File: config.mk
export PLATFORM = asap7
export DESIGN_NAME = yutorina_id_fwd_stage
export DESIGN_NICKNAME = d
export VERILOG_FILES = /design/src/rtl/yutorina_id_fwd_stage_pkg.sv /design/src/rtl/yutorina_fwd_mux.sv /design/src/rtl/yutorina_id_fwd_stage.sv
export SDC_FILE = /design/constraint.sdc
export NUM_CORES = 1
export LEC_CHECK = 0
export ABC_AREA = 1
export BUFFER_PORTS_ARGS = -buffer_cell BUFx4_ASAP7_75t_R
export CAP_MARGIN = 20
export CORE_MARGIN = 1.2
export CORE_UTILIZATION = 57
export CORNER = BC
export CTS_BUF_LIST = BUFx4_ASAP7_75t_R BUFx8_ASAP7_75t_R BUFx16f_ASAP7_75t_R
export CTS_CLUSTER_SIZE = 8
export DETAILED_ROUTE_END_ITERATION = 7
export HOLD_SLACK_MARGIN = 5.0
export PLACE_DENSITY = 0.88
export RECOVER_POWER = 25
export SLEW_MARGIN = 40
export SYNTH_ARGS = -nofsm -noshare
export SYNTH_HDL_FRONTEND = slang
export SYNTH_HIERARCHICAL = 1
export SYNTH_MINIMUM_KEEP_SIZE = 0
export SYNTH_SLANG_ARGS = --single-unit
File: constraint.sdc
# times in ps, capacitances in fF
create_clock -name clk -period 538 [get_ports clk]
set_input_delay 107.6 -clock clk [delete_from_list [all_inputs] [get_ports clk]]
set_output_delay 107.6 -clock clk [all_outputs]
set_load 1 [all_outputs]
File: src/rtl/yutorina_id_fwd_stage_pkg.sv
// Shared widths, the NOP control encoding and the bubble-counter helper
// for the Yutorina decode/forwarding stage.
package yutorina_id_fwd_stage_pkg;

  localparam int DEF_DATA_W   = 32;
  localparam int DEF_PC_W     = 30;
  localparam int DEF_GPR_AW   = 5;
  localparam int DEF_CTL_W    = 16;
  localparam int DEF_NUM_FWD  = 2;
  localparam int BUBBLE_CNT_W = 16;

  localparam logic [DEF_CTL_W-1:0] CTL_NOP = '0;

  function automatic logic [BUBBLE_CNT_W-1:0] sat_inc(input logic [BUBBLE_CNT_W-1:0] v);
    sat_inc = (v == '1) ? v : v + 1'b1;
  endfunction

endpackage

File: src/rtl/yutorina_fwd_mux.sv
// Priority forwarding match for one operand: the lowest-index (nearest)
// valid source whose destination equals the operand address wins.
module yutorina_fwd_mux
  import yutorina_id_fwd_stage_pkg::*;
#(
  parameter int DATA_W  = DEF_DATA_W,
  parameter int GPR_AW  = DEF_GPR_AW,
  parameter int NUM_FWD = DEF_NUM_FWD
) (
  input  logic [GPR_AW-1:0]         addr,
  input  logic [DATA_W-1:0]         gpr_data,
  input  logic [NUM_FWD-1:0]        fwd_valid,
  input  logic [NUM_FWD-1:0]        fwd_pending,
  input  logic [NUM_FWD*GPR_AW-1:0] fwd_addr,
  input  logic [NUM_FWD*DATA_W-1:0] fwd_data,
  output logic [DATA_W-1:0]         value,
  output logic                      hit,
  output logic                      pending
);

  // Walk oldest to nearest so the nearest match overwrites; r0 never matches.
  always_comb begin
    value   = gpr_data;
    hit     = 1'b0;
    pending = 1'b0;
    for (int k = NUM_FWD - 1; k >= 0; k--) begin
      if (fwd_valid[k] && (addr != '0) && (fwd_addr[k*GPR_AW +: GPR_AW] == addr)) begin
        value   = fwd_data[k*DATA_W +: DATA_W];
        hit     = 1'b1;
        pending = fwd_pending[k];
      end
    end
  end

endmodule

File: src/rtl/yutorina_id_fwd_stage.sv
// Decode-stage pipeline register: resolves operands through the forwarding
// network, detects load-use / pending-producer hazards and inserts bubbles.
module yutorina_id_fwd_stage
  import yutorina_id_fwd_stage_pkg::*;
#(
  parameter int DATA_W  = DEF_DATA_W,
  parameter int PC_W    = DEF_PC_W,
  parameter int GPR_AW  = DEF_GPR_AW,
  parameter int CTL_W   = DEF_CTL_W,
  parameter int NUM_FWD = DEF_NUM_FWD
) (
  input  logic                      clk,
  input  logic                      rst,
  input  logic                      stall,
  input  logic                      flush,
  input  logic                      in_valid,
  input  logic [PC_W-1:0]           in_pc,
  input  logic [CTL_W-1:0]          in_ctl,
  input  logic [GPR_AW-1:0]         in_rs1,
  input  logic [GPR_AW-1:0]         in_rs2,
  input  logic                      in_use_rs1,
  input  logic                      in_use_rs2,
  input  logic [GPR_AW-1:0]         in_rd,
  input  logic                      in_we,
  input  logic                      in_is_load,
  input  logic [DATA_W-1:0]         gpr_r_data1,
  input  logic [DATA_W-1:0]         gpr_r_data2,
  input  logic [NUM_FWD-1:0]        fwd_valid,
  input  logic [NUM_FWD-1:0]        fwd_pending,
  input  logic [NUM_FWD*GPR_AW-1:0] fwd_addr,
  input  logic [NUM_FWD*DATA_W-1:0] fwd_data,
  output logic [DATA_W-1:0]         rs1_val,
  output logic [DATA_W-1:0]         rs2_val,
  output logic                      haz,
  output logic                      id_valid,
  output logic [PC_W-1:0]           id_pc,
  output logic [CTL_W-1:0]          id_ctl,
  output logic [DATA_W-1:0]         id_rs1_val,
  output logic [DATA_W-1:0]         id_rs2_val,
  output logic [GPR_AW-1:0]         id_rd,
  output logic                      id_we,
  output logic                      id_is_load,
  output logic [BUBBLE_CNT_W-1:0]   bubble_cnt
);

  logic hit1, hit2, pend1, pend2;
  logic int_match1, int_match2, haz1, haz2;

  yutorina_fwd_mux #(.DATA_W(DATA_W), .GPR_AW(GPR_AW), .NUM_FWD(NUM_FWD)) u_mux1 (
    .addr(in_rs1), .gpr_data(gpr_r_data1), .fwd_valid(fwd_valid), .fwd_pending(fwd_pending),
    .fwd_addr(fwd_addr), .fwd_data(fwd_data), .value(rs1_val), .hit(hit1), .pending(pend1)
  );

  yutorina_fwd_mux #(.DATA_W(DATA_W), .GPR_AW(GPR_AW), .NUM_FWD(NUM_FWD)) u_mux2 (
    .addr(in_rs2), .gpr_data(gpr_r_data2), .fwd_valid(fwd_valid), .fwd_pending(fwd_pending),
    .fwd_addr(fwd_addr), .fwd_data(fwd_data), .value(rs2_val), .hit(hit2), .pending(pend2)
  );

  // The EX-bound register is the nearest candidate but only ever a hazard
  // source; a non-load match there wins and masks older pending producers.
  assign int_match1 = id_valid && id_we && (id_rd != '0) && (id_rd == in_rs1);
  assign int_match2 = id_valid && id_we && (id_rd != '0) && (id_rd == in_rs2);
  assign haz1 = in_use_rs1 && (int_match1 ? id_is_load : (hit1 && pend1));
  assign haz2 = in_use_rs2 && (int_match2 ? id_is_load : (hit2 && pend2));

  // Upstream handshake: haz=1 means the decoder must hold and re-present the
  // same instruction next cycle; stall=1 freezes this stage entirely.
  assign haz = in_valid && (haz1 || haz2);

  always_ff @(posedge clk or negedge rst) begin
    if (!rst) begin
      id_valid   <= 1'b0;
      id_pc      <= '0;
      id_ctl     <= '0;
      id_rs1_val <= '0;
      id_rs2_val <= '0;
      id_rd      <= '0;
      id_we      <= 1'b0;
      id_is_load <= 1'b0;
      bubble_cnt <= '0;
    end else if (!stall) begin
      id_pc <= in_pc;
      if (flush || haz || !in_valid) begin
        id_valid   <= 1'b0;
        id_ctl     <= CTL_W'(CTL_NOP);
        id_rs1_val <= '0;
        id_rs2_val <= '0;
        id_rd      <= '0;
        id_we      <= 1'b0;
        id_is_load <= 1'b0;
      end else begin
        id_valid   <= 1'b1;
        id_ctl     <= in_ctl;
        id_rs1_val <= rs1_val;
        id_rs2_val <= rs2_val;
        id_rd      <= in_rd;
        id_we      <= in_we;
        id_is_load <= in_is_load;
      end
      if (!flush && haz) bubble_cnt <= sat_inc(bubble_cnt);
    end
  end

endmodule

After elaboration in Yosys (flattened, before gate mapping). Index checks and enable logic that the tools add are counted.

Bits in registers: 134. Output and inout bits: 199. Logic and storage cells: 67.

Add/sub/neg operators: 1. Equal/unequal tests: 7. Mux-type cells: 21. Bitwise gates (word level): 2. Reduce and logical (&&, ||, !) cells: 27.

Operators with widths (number): 32-bit two-way mux (6); 5-bit equality test (6); 1-bit logical AND (18); 16-bit by 1-bit adder with 16-bit output (second input constant) (1); 16-bit equality test (second input constant) (1); 16-bit two-way mux (1); 5-bit nonzero test (3); 1-bit two-way mux (13); 5-bit two-way mux (1); 1-bit logical OR (3); 3-bit AND reduction (1); 1-bit zero test (2); 1-bit NOT (2).

Longest topological paths before layout. Gate-level depths: netlist (run 1).

Depth in word-level cells: 13. Mapped depth: 15. Depth with buffers taken out: 14.

By module. Netlist (run 1), hierarchy kept.

Modules (own cells, without submodules): yutorina_id_fwd_stage (instances 1, cells an instance 679, area each 97.963 µm², seq. area each 50.797 µm²); yutorina_fwd_mux (instances 2, cells an instance 294, area each 31.041 µm², seq. area each 0.000 µm²).

Worst setup path after synthesis (run 1). No wires, ideal clock.

Kind: input to output. Start: in in_rs1[1]. End: out haz. Arrival: 274.1 ps. Required time: 430.4 ps. Path slack: 156.3 ps. Cell stages on the path: 10. Path buffers: 2. Cells stage by stage: INVx1 > NAND3x1 > AND3x1 > BUFx6f > BUFx3 > AO21x1 > AND2x2 > OAI21x1 > AOI21x1 > OA21x2.

Word-level cells in the longest chain between the ends: 10.

RTL lines: start: declaration (RTL line yutorina_id_fwd_stage.sv:19) `input logic [GPR_AW-1:0] in_rs1,`; 5-bit nonzero test (RTL line yutorina_fwd_mux.sv:27) `if (fwd_valid[k] && (addr != '0) && (fwd_addr[k*GPR_AW +: GPR_AW] == addr)) begin`; 1-bit logical AND (2 in series) (RTL line yutorina_fwd_mux.sv:27); 1-bit two-way mux (RTL line yutorina_fwd_mux.sv:27); 1-bit two-way mux * (RTL line yutorina_fwd_mux.sv:27); named net hit1 (RTL line yutorina_id_fwd_stage.sv:46) `logic hit1, hit2, pend1, pend2;`; 1-bit logical AND * (RTL line yutorina_id_fwd_stage.sv:63) `assign haz1 = in_use_rs1 && (int_match1 ? id_is_load : (hit1 && pend1));`; 1-bit two-way mux * (RTL line yutorina_id_fwd_stage.sv:63); 1-bit logical AND * (RTL line yutorina_id_fwd_stage.sv:63); 1-bit logical OR * (RTL line yutorina_id_fwd_stage.sv:68) `assign haz = in_valid && (haz1 || haz2);`; 1-bit logical AND * (RTL line yutorina_id_fwd_stage.sv:68); end: declaration (RTL line yutorina_id_fwd_stage.sv:34) `output logic haz,`.

Mark *: on every way through the listed nets, which the timed path passes. The rest lies on a longest branch.

Worst setup path in the final report (run 1).
Start: in in_rs1[1]. End: out haz.

Word-level cells in the longest chain between the ends: 10.

RTL lines (RTL line): 5-bit nonzero test (yutorina_fwd_mux.sv:27); 1-bit logical AND (2 in series) (yutorina_fwd_mux.sv:27); 1-bit two-way mux (yutorina_fwd_mux.sv:27); 1-bit two-way mux * (yutorina_fwd_mux.sv:27); named net pend1 (yutorina_id_fwd_stage.sv:46); 1-bit logical AND * (yutorina_id_fwd_stage.sv:63); 1-bit two-way mux * (yutorina_id_fwd_stage.sv:63); 1-bit logical AND * (yutorina_id_fwd_stage.sv:63); 1-bit logical OR * (yutorina_id_fwd_stage.sv:68); 1-bit logical AND * (yutorina_id_fwd_stage.sv:68).

Marked as above.

==> impl_metrics.toml, run 1 <==
[status]
status = "complete, no violations"

[timing]
post-route-period-util = 0.882
fin_ws_ps = 63.7
hold_violations = 0
rsz0062_at_grt = "no"
fmax_ghz = 2.11
finalSetupTns_ps = 0
period_minus_slack_ps = 474
tightest_slew_ps = 188
skew_ps = 6.80
relSlewSlack = 0.414
setup_viol = 0
timing.final.max_slew_violations = 0

[placement]
dp_hpwl_mm = 3.53
pre_cts_ws_ps = 59.1
io_buffers = 410
placed_cells_incl_taps = 1876
place_congestion = 0.602
dpl_cell_area_um2 = 206

[setup_path]
path_class = "input port to primary output"
cp_data_arrival_time_ps = 367
start_kind = "input port"
required_ps = 430
path_max_fanout = 33
crit_path_end_kind = "primary output"

[power]
power.leakage_nw = 112
vdd_ir_drop_max_v = 0.00377
p_per_area_mw_per_mm2 = 5580

[cells_and_area]
multi_input_area_um2 = 84.4
fin_nets = 1987
final_cells = 1910
final_area_um2 = 213
n_antenna_cell = 0
drive_gt1_frac = 0.296
regArea_um2 = 50.8
syn_to_final_growth_pct = 33.3
fillers = 1296

[drt]
viasPerCell = 6.74
ant_nets = 0
drc = 0
avgRoutedWirePerCell_um = 2.32
drt-pass1-iter-count = 6
num_vias = 12900
drt_iter0_markers = 207
wl_mm = 4.42
dr_wl_m4_um = 607
wl_m3_mm = 2.10
wl_m2_mm = 1.36

[clocking]
cts_resized = 0
clock-root-buffer = "BUFx4"
cts_setup_buffers = 0
clock_latency_ps = 80
cts.htree.levels = 4
cts.sinks = 134
cts_buffers = 17
ctsHoldBuffers = 0
cts_tree = "done"
clk_pin_slew_ps = 12
cts_buffer_depth = 2

[global_routing]
grt_max_degree = 94
gr-total-overflow = 0
grt_pass1_wl_mm = 6.69
track_usage = 0.144
grt_pass1_vias = 12300

[floorplanning]
pin_count = 411
rows = 61
core_area_um2 = 275
initial_utilization = 0.582
die_w_um = 19.2
dieHeight_um = 19.2
die-area_um2 = 367

[yosys]
synth_area_leader_cell = "DFFASRHQNx1"
synth_area_um2 = 160
synth-async-reset-ratio = 1.00
ys.flop_type = "DFFASRHQNx1"
synth.top_cells.by_area = "DFFASRHQNx1 (32%), NAND3x1 (15%), OAI21x1 (11%)"
avgSynthCellArea_um2 = 0.126
yosys.area.top_type_share = 0.317
yosysUniqueCellTypes = 30
ys_warn_count = 34
synth-seq-cells = 134
synth_cells = 1267
ys_seq_area_frac = 0.317

[worst_hold_path]
min-delay-path-class = "input port to asynchronous set/reset pin"

[job]
drv_cap = 0
worst paths after layout:
check,startpoint,to,slack (ps),cells after the start
max,in_rs1[1],haz,64,11
min,rst,bubble_cnt[11],37,1
max reg2reg,id_rd[0],id_rs2_val[0],227,11
min reg2reg,id_ctl[12],id_ctl[12],39,1
max in group asynchronous,rst,id_rs2_val[10],381,2
min in group clk,id_ctl[12],id_ctl[12],39,1
cell families (layout without fill, tap and decap cells):
| logic type | Yosys count | after routing | synth area share |
|---|---|---|---|
| buffers and inverters | 457 | 845 | 0.155 |
| and+or+nand+nor | 346 | 346 | 0.266 |
| AOI/OAI and AO/OA | 287 | 287 | 0.219 |
| DFF | 134 | 134 | 0.317 |
| xor gates and xnor gates | 42 | 42 | 0.0424 |
| other | 1 | 134 | 0.000273 |
cells in the mapped netlist (all sizes together), types with 2 or more instances:
| library cell | n |
|---|---|
| INV | 378 |
| NAND3 | 154 |
| OAI21 | 154 |
| DFFASRHQN | 134 |
| NAND2 | 107 |
| OAI22 | 87 |
| BUF | 79 |
| NOR2 | 66 |
| AO21 | 33 |
| XOR2 | 24 |
| XNOR2 | 18 |
| AOI21 | 9 |
| AND2 | 7 |
| AND3 | 4 |
| NOR3 | 4 |
| AOI22 | 2 |
| OA21 | 2 |
| OR2 | 2 |
| OR4 | 2 |
sequential cells by signal, indices dropped and copies added (netlist names):
name	flops
id_rd	5
id_rs2_val	32
id_ctl	16
id_valid	1
id_is_load	1
id_we	1
id_pc	30
id_rs1_val	32
bubble_cnt	16
worst max-delay path, cell delays in order:
cell and delay [ps]:
BUFx4 19, XNOR2x2 26, NAND2x1 14, NOR3x2 35
AND2x4 51, OAI21x1 19, AND2x2 20, OAI21x1 9
AOI21x1 19, OA21x2 20, BUFx4 18
final cells by class:
cell class / count / share of cell area
clock buffers: 18 / 0.0250
flip-flops and latches: 134 / 0.238
tie cells: 134 / 0.0275
multi-input cells: 675 / 0.396
clock inverters: 14 / 0.00950
well taps: 122 / 0.0167
inverters: 378 / 0.0778
repair buffers: 435 / 0.210
per-layer routing:
layer	share of wire	GRT usage
M7	0.00023	0
M5	0.080	0.0654
M6	0	0
M2	0.31	0.291
M4	0.14	0.0636
M3	0.47	0.289
where the power goes:
| group | internal [mW] | switching, mW | total [mW] |
|---|---|---|---|
| Clock | 0.313 | 0.206 | 0.520 |
| Combinational | 0.175 | 0.198 | 0.373 |
| Sequential | 0.278 | 0.0207 | 0.298 |
layout by cell type (no fill, tap or decap), types with 4 or more instances in the layout:
cell | Yosys | final
TIEHIx1 | 1 | 134
AND2x2 | 5 | 5
INVx1 | 376 | 375
DFFASRHQNx1 | 134 | 134
BUFx16f | 0 | 18
AOI21x1 | 9 | 9
OAI22x1 | 87 | 87
OAI21x1 | 154 | 154
INVx5 | 0 | 5
BUFx4 | 0 | 411
BUFx3 | 35 | 14
AO21x1 | 33 | 33
BUFx2 | 29 | 4
NOR2x1 | 63 | 63
XOR2x2 | 24 | 24
NAND3x1 | 154 | 154
NAND2x1 | 104 | 104
XNOR2x2 | 15 | 15
BUFx6f | 5 | 6
through the flow:
step / hold slack, ps / util / power [mW]
floorplan: 37.8 / - / 0.517
global placement: 38.8 / 0.746 / 0.670
detailed placement: 38.8 / 0.749 / 0.676
CTS: 35.8 / 0.776 / 1.19
global route: 35.4 / 0.776 / 1.22
finish: 37.1 / 0.776 / 1.19
Note: power is estimated with default switching activity, not from simulation.
==> inputs of run 2 (changes only) <==
--- a/config.mk
+++ b/config.mk
@@ -9,13 +9,13 @@
 export BUFFER_PORTS_ARGS = -buffer_cell BUFx4_ASAP7_75t_R
 export CAP_MARGIN = 20
 export CORE_MARGIN = 1.2
-export CORE_UTILIZATION = 57
+export CORE_UTILIZATION = 58
 export CORNER = BC
-export CTS_BUF_LIST = BUFx4_ASAP7_75t_R BUFx8_ASAP7_75t_R BUFx16f_ASAP7_75t_R
+export CTS_BUF_LIST = BUFx4_ASAP7_75t_R BUFx8_ASAP7_75t_R
 export CTS_CLUSTER_SIZE = 8
 export DETAILED_ROUTE_END_ITERATION = 7
 export HOLD_SLACK_MARGIN = 5.0
-export PLACE_DENSITY = 0.88
+export PLACE_DENSITY = 0.9
 export RECOVER_POWER = 25
 export SLEW_MARGIN = 40
 export SYNTH_ARGS = -nofsm -noshare
==> constraint.sdc (replaced) <==
# times in ps, capacitances in fF
create_clock -name clk -period 550 [get_ports clk]
set_input_delay 110 -clock clk [delete_from_list [all_inputs] [get_ports clk]]
set_output_delay 110 -clock clk [all_outputs]
set_load 1 [all_outputs]
==> run 2 against run 1 <==
Compared with the run above:
- design area fell by 1.2%
- largest cell class unchanged
- routed wire length grew 0.66%
- first-iteration DRC count grew 26%
- clock-buffer cell count unchanged
- sequential cell count unchanged
- critical path type unchanged
- sequential share of layout area increased by 0.29 points
- worst setup slack better by 6.3 ps
- combinational power fell by 2%
==> impl_metrics.toml, run 2 (synthesis gave the netlist of run 1 again) <==
[worst_hold_path]
min_to = "id_ctl[2]"
hold_start = "id_ctl[2]"
min_path_cells = 1
min-delay-path-class = "register to register"

[global_routing]
grt_pass1_wl_mm = 6.69
track_usage = 0.147
grt_max_degree = 101
gr-total-overflow = 0
grt_pass1_vias = 12200

[timing]
period_minus_slack_ps = 480
skew_ps = 5.18
hold_violations = 0
tightest_slew_ps = 188
fmax_ghz = 2.08
post-route-period-util = 0.873
whs_ps = 39.4
setup_viol = 0
relSlewSlack = 0.412
finalSetupTns_ps = 0
timing.final.max_slew_violations = 0
rsz0062_at_grt = "no"

[clocking]
clock_latency_ps = 59
cts_tree = "done"
cts.htree.levels = 4
clk_pin_slew_ps = 14
cts_buffers = 17
cts_buffer_depth = 2
cts_setup_buffers = 0
ctsHoldBuffers = 0
clock-root-buffer = "BUFx4"
cts_resized = 0
cts.sinks = 134

[cells_and_area]
fin_nets = 1989
top_regs = "id_rs1_val x32, id_rs2_val x32, id_pc x30"
final_common_cell = "BUFx4"
drive_gt1_frac = 0.297
fillers = 1245
n_antenna_cell = 0
final_cell_mix = "BUFx4 (410), INVx1 (375), NAND3x1 (154), OAI21x1 (154)"
syn_to_final_growth_pct = 31.7

[drt]
drt_iter0_markers = 260
wl_mm = 4.45
viasPerCell = 6.85
avgRoutedWirePerCell_um = 2.33
drt-pass1-iter-count = 4
ant_nets = 0
drc = 0
num_vias = 13100

[setup_path]
r2r_start = "id_rd[0]"
path_max_fanout = 33
ff2ff_setup_slack_ps = 231
worstPathCellList = "BUFx4, XNOR2x2, NAND2x1, NOR3x2, AND2x4, OAI21x1, AND2x2, NAND2x1, AOI21x1, OA21x2, BUFx4"
crit_slowest_cell = "AND2x4"
crit_path_end_kind = "primary output"
rr_endpoint = "id_rs2_val[23]"
cp_data_arrival_time_ps = 370
cpPeakStageDelay_ps = 50
start_kind = "input port"
required_ps = 440
rr_worst_depth = 11
path_class = "input port to primary output"

[floorplanning]
core_area_um2 = 268
rows = 60
die-area_um2 = 361
initial_utilization = 0.598
dieHeight_um = 19.0
pin_count = 411
die_w_um = 19.0

[placement]
place_congestion = 0.585
io_buffers = 410
dp_hpwl_mm = 3.47

[job]
drv_cap = 0

[status]
status = "complete, no violations"

[power]
power.leakage_nw = 109
vdd_ir_drop_max_v = 0.00241
p_per_area_mw_per_mm2 = 4660
-- run 2: cell count changes in the layout (fill, tap and decap cells not counted), sizes merged --
cell	before	now
BUF	453	455
CKINVDC	3	2
-- run 2: critical path, delay by kind of cell --
family,cells,cell delay [ps]
xor+xnor,1,27
simple gates,5,128
compound gates,3,60
buf+inv,2,37
-- run 2: worst max-delay path by stage --
stage | from | to | slack (ps) | cells past startpoint
6_report | in_rs2[1] | haz | 70 | 11
5_1_grt | in_rs2[1] | haz | 57 | 11
4_1_cts | in_rs2[1] | haz | 65 | 11
3_5_place_dp | in_rs2[1] | haz | 64 | 11
3_3_place_gp | in_rs2[1] | haz | 68 | 11
2_1_floorplan | in_rs1[1] | haz | 163 | 10
-- run 2: layout make-up --
class	instances	area (um^2)	share of cell area
multi-input cells	675	84.4	0.401
flip-flops and latches	134	50.8	0.241
repair buffers	437	45.0	0.213
inverters	378	16.6	0.0787
tie cells	134	5.86	0.0278
well taps	120	3.50	0.0166
clock buffers	18	3.08	0.0146
clock inverters	13	1.59	0.00754
-- run 2: metrics by stage --
step | std cells | worst slack, ps | instance area [um^2] | util | power (mW)
finish | 1909 | 69.9 | 211 | 0.787 | 0.981
global route | 1909 | 57.0 | 211 | 0.787 | 1.01
detailed placement | 1876 | 64.4 | 206 | 0.770 | 0.662
floorplan | 1400 | 163 | 166 | - | 0.506
global placement | 1872 | 68.4 | 205 | 0.766 | 0.656
CTS | 1907 | 64.6 | 211 | 0.787 | 0.981
-- run 2: metal layers --
| metal | vias up | wire, um | track usage |
|---|---|---|---|
| M7 | - | 0 | 0 |
| M6 | 0 | 0 | 0 |
| M5 | 0 | 358 | 0.0705 |
| M4 | 287 | 591 | 0.0567 |
| M3 | 1161 | 2070 | 0.284 |
| M2 | 6849 | 1430 | 0.315 |
| M1 | 4774 | - | - |
-- run 2: report_power, final --
part / switching, mW / internal [mW] / total [mW] / leakage (nW)
clock network: 0.165 / 0.160 / 0.324 / 3.54
registers: 0.0202 / 0.271 / 0.291 / 14.3
logic: 0.194 / 0.171 / 0.366 / 91.0
total: 0.379 / 0.602 / 0.981 / 109
==> inputs of run 3 (changes only) <==
--- a/config.mk
+++ b/config.mk
@@ -5,17 +5,15 @@
 export SDC_FILE = /design/constraint.sdc
 export NUM_CORES = 1
 export LEC_CHECK = 0
-export ABC_AREA = 1
 export BUFFER_PORTS_ARGS = -buffer_cell BUFx4_ASAP7_75t_R
 export CAP_MARGIN = 20
 export CORE_MARGIN = 1.2
-export CORE_UTILIZATION = 58
+export CORE_UTILIZATION = 35
 export CORNER = BC
 export CTS_BUF_LIST = BUFx4_ASAP7_75t_R BUFx8_ASAP7_75t_R
 export CTS_CLUSTER_SIZE = 8
 export DETAILED_ROUTE_END_ITERATION = 7
 export HOLD_SLACK_MARGIN = 5.0
-export PLACE_DENSITY = 0.9
 export RECOVER_POWER = 25
 export SLEW_MARGIN = 40
 export SYNTH_ARGS = -nofsm -noshare
==> run 3 against run 2 <==
Compared with the run above:
- power down 6.8%
- combinational power down 16%
- clock-buffer cell count up 1
- sequential share of layout area up 5.2 points
- design area down 18%
- non-clock buffer count down 9
- clock skew down 1.1 ps
- critical endpoint is now rs2_val[26]
- routed wire length down 3.9%
- die area up 24%
- worst setup slack better by 22 ps
- critical path type unchanged
- global-route usage down 3.3 points
==> impl_metrics.toml, run 3 <==
[status]
status = "complete, no violations"

[placement]
io_buffers = 410
pre_cts_ws_ps = 97.1
dp_hpwl_mm = 3.23
place_congestion = 0.573

[timing]
finalSetupTns_ps = 0
skew_ps = 4.11
timing.final.max_slew_violations = 0
post-route-period-util = 0.833
period_minus_slack_ps = 458
rsz0062_at_grt = "no"
hold_violations = 0
fmax_ghz = 2.18
fin_ws_ps = 92.1
setup_viol = 0
tightest_slew_ps = 167
relSlewSlack = 0.479

[setup_path]
ff2ff_setup_slack_ps = 238
start_kind = "input port"
rr_endpoint = "id_ctl[1]"
crit_path_end = "rs2_val[26]"
required_ps = 440
rr_worst_depth = 7
crit_path_end_kind = "primary output"
startpoint = "in_rs2[1]"
worstPathCellList = "BUFx4, OR5x1, BUFx3, NAND2x1, BUFx3, OA21x2, OA22x2, BUFx4"
path_class = "input port to primary output"
cp_data_arrival_time_ps = 348
r2r_start = "id_rd[1]"
path_max_fanout = 34
crit_slowest_cell = "OR5x1"
cpPeakStageDelay_ps = 36

[yosys]
yosys-top-cells-count = "INVx1 (143), DFFASRHQNx1 (134), AO21x1 (98)"
synth_cells = 877
ys_warn_count = 34
yosys.cell_count.top_type = "INVx1"
yosysUniqueCellTypes = 36
synth_area_leader_cell = "DFFASRHQNx1"
synth-seq-cells = 134
ys.flop_type = "DFFASRHQNx1"
synth.top_cells.by_area = "DFFASRHQNx1 (41%), OA22x2 (7.6%), AO22x1 (7.2%)"
synth-async-reset-ratio = 1.00
ys_seq_area_frac = 0.414
avgSynthCellArea_um2 = 0.140
synth_area_um2 = 123
yosys.area.top_type_share = 0.414

[clocking]
clk_pin_slew_ps = 12
clock-root-buffer = "BUFx4"
cts_buffer_depth = 2
cts.sinks = 134
cts_resized = 0
cts.htree.levels = 4
ctsHoldBuffers = 0
cts_setup_buffers = 0
cts_tree = "done"
clock_latency_ps = 60
cts_buffers = 17

[global_routing]
use_m2 = 0.231
grt_max_degree = 89
track_usage = 0.114
grt_pass1_vias = 10300
grt_most_used_layer = "M2"
use_m3 = 0.205
m4_usage = 0.0678
gr-total-overflow = 0
grt_pass1_wl_mm = 6.30

[cells_and_area]
n_antenna_cell = 0
syn_to_final_growth_pct = 41.4
fin_nets = 1596
fillers = 1853
final_cell_mix = "BUFx4 (409), INVx1 (143), DFFASRHQNx1 (134), TIEHIx1 (134), AO21x1 (98)"
final_common_cell = "BUFx4"
fin_util = 0.506
drive_gt1_frac = 0.495
top_regs = "id_rs1_val x32, id_rs2_val x32, id_pc x30"

[drt]
drt_iter0_markers = 196
wl_m2_mm = 1.52
drt-pass1-iter-count = 4
wl_mm = 4.28
ant_nets = 0
wl_m3_mm = 1.85
avgRoutedWirePerCell_um = 2.79
num_vias = 10800
dr_wl_m4_um = 562
viasPerCell = 7.07
drc = 0

[worst_hold_path]
min-delay-path-class = "register to register"
hold_start = "bubble_cnt[3]"

[floorplanning]
die-area_um2 = 446
initial_utilization = 0.358
dieHeight_um = 21.1
pin_count = 411
rows = 68
die_w_um = 21.1
core_area_um2 = 343

[job]
drv_cap = 0

[power]
power.leakage_nw = 96.1
vdd_ir_drop_max_v = 0.00191
p_per_area_mw_per_mm2 = 5270
## run 3: critical path: cells and delay by family
kind	cells	cell delay [ps]
and+or+nand+nor	2	61
AOI/OAI and AO/OA	2	47
buffers and inverters	4	102
## run 3: cell families (layout without fill, tap and decap cells)
| family | after synthesis | count (layout) | share of synthesized area |
|---|---|---|---|
| compound gates | 327 | 327 | 0.309 |
| xor+xnor | 37 | 37 | 0.0484 |
| buf+inv | 216 | 601 | 0.103 |
| flops | 134 | 134 | 0.414 |
| other cells | 1 | 134 | 0.000356 |
| simple gates | 162 | 162 | 0.125 |
## run 3: stage by stage
step           std cells  hold WS [ps]  area [um^2]  power, mW
6_report            1531          43.0          174      0.915
5_1_grt             1531          44.3          174      0.946
4_1_cts             1529          43.6          174      0.923
3_5_place_dp        1499          42.8          169      0.601
3_3_place_gp        1499          42.9          169      0.601
2_1_floorplan       1010          40.1          129      0.452
## run 3: power by group
part / switching, mW / internal [mW] / leakage (nW)
Clock: 0.156 / 0.164 / 3.50
Sequential: 0.00871 / 0.280 / 14.6
Combinational: 0.126 / 0.179 / 77.9
Total: 0.291 / 0.623 / 96.1
## run 3: worst min path at each step
stage	cells past startpoint	to	slack, ps
final	1	bubble_cnt[3]	43
after global routing	1	bubble_cnt[3]	44
after CTS	1	bubble_cnt[3]	44
after detailed placement	1	bubble_cnt[3]	43
after global placement	1	bubble_cnt[3]	43
after floorplan	1	bubble_cnt[3]	40
## run 3: final cells by class
class,instances,area (um^2),area share
flip-flops and latches,134,50.8,0.292
repair buffers,428,43.4,0.250
clock buffers,19,3.25,0.0187
clock inverters,11,0.933,0.00537
tie cells,134,5.86,0.0337
multi-input cells,526,59.3,0.341
well taps,136,3.97,0.0228
inverters,143,6.25,0.0360
## run 3: routing by layer
layer | share of wire | vias to the layer above
M5 | 0.080 | 0
M7 | 0 | -
M6 | 0 | 0
M2 | 0.36 | 5814
M3 | 0.43 | 801
M4 | 0.13 | 274
M1 | - | 3939
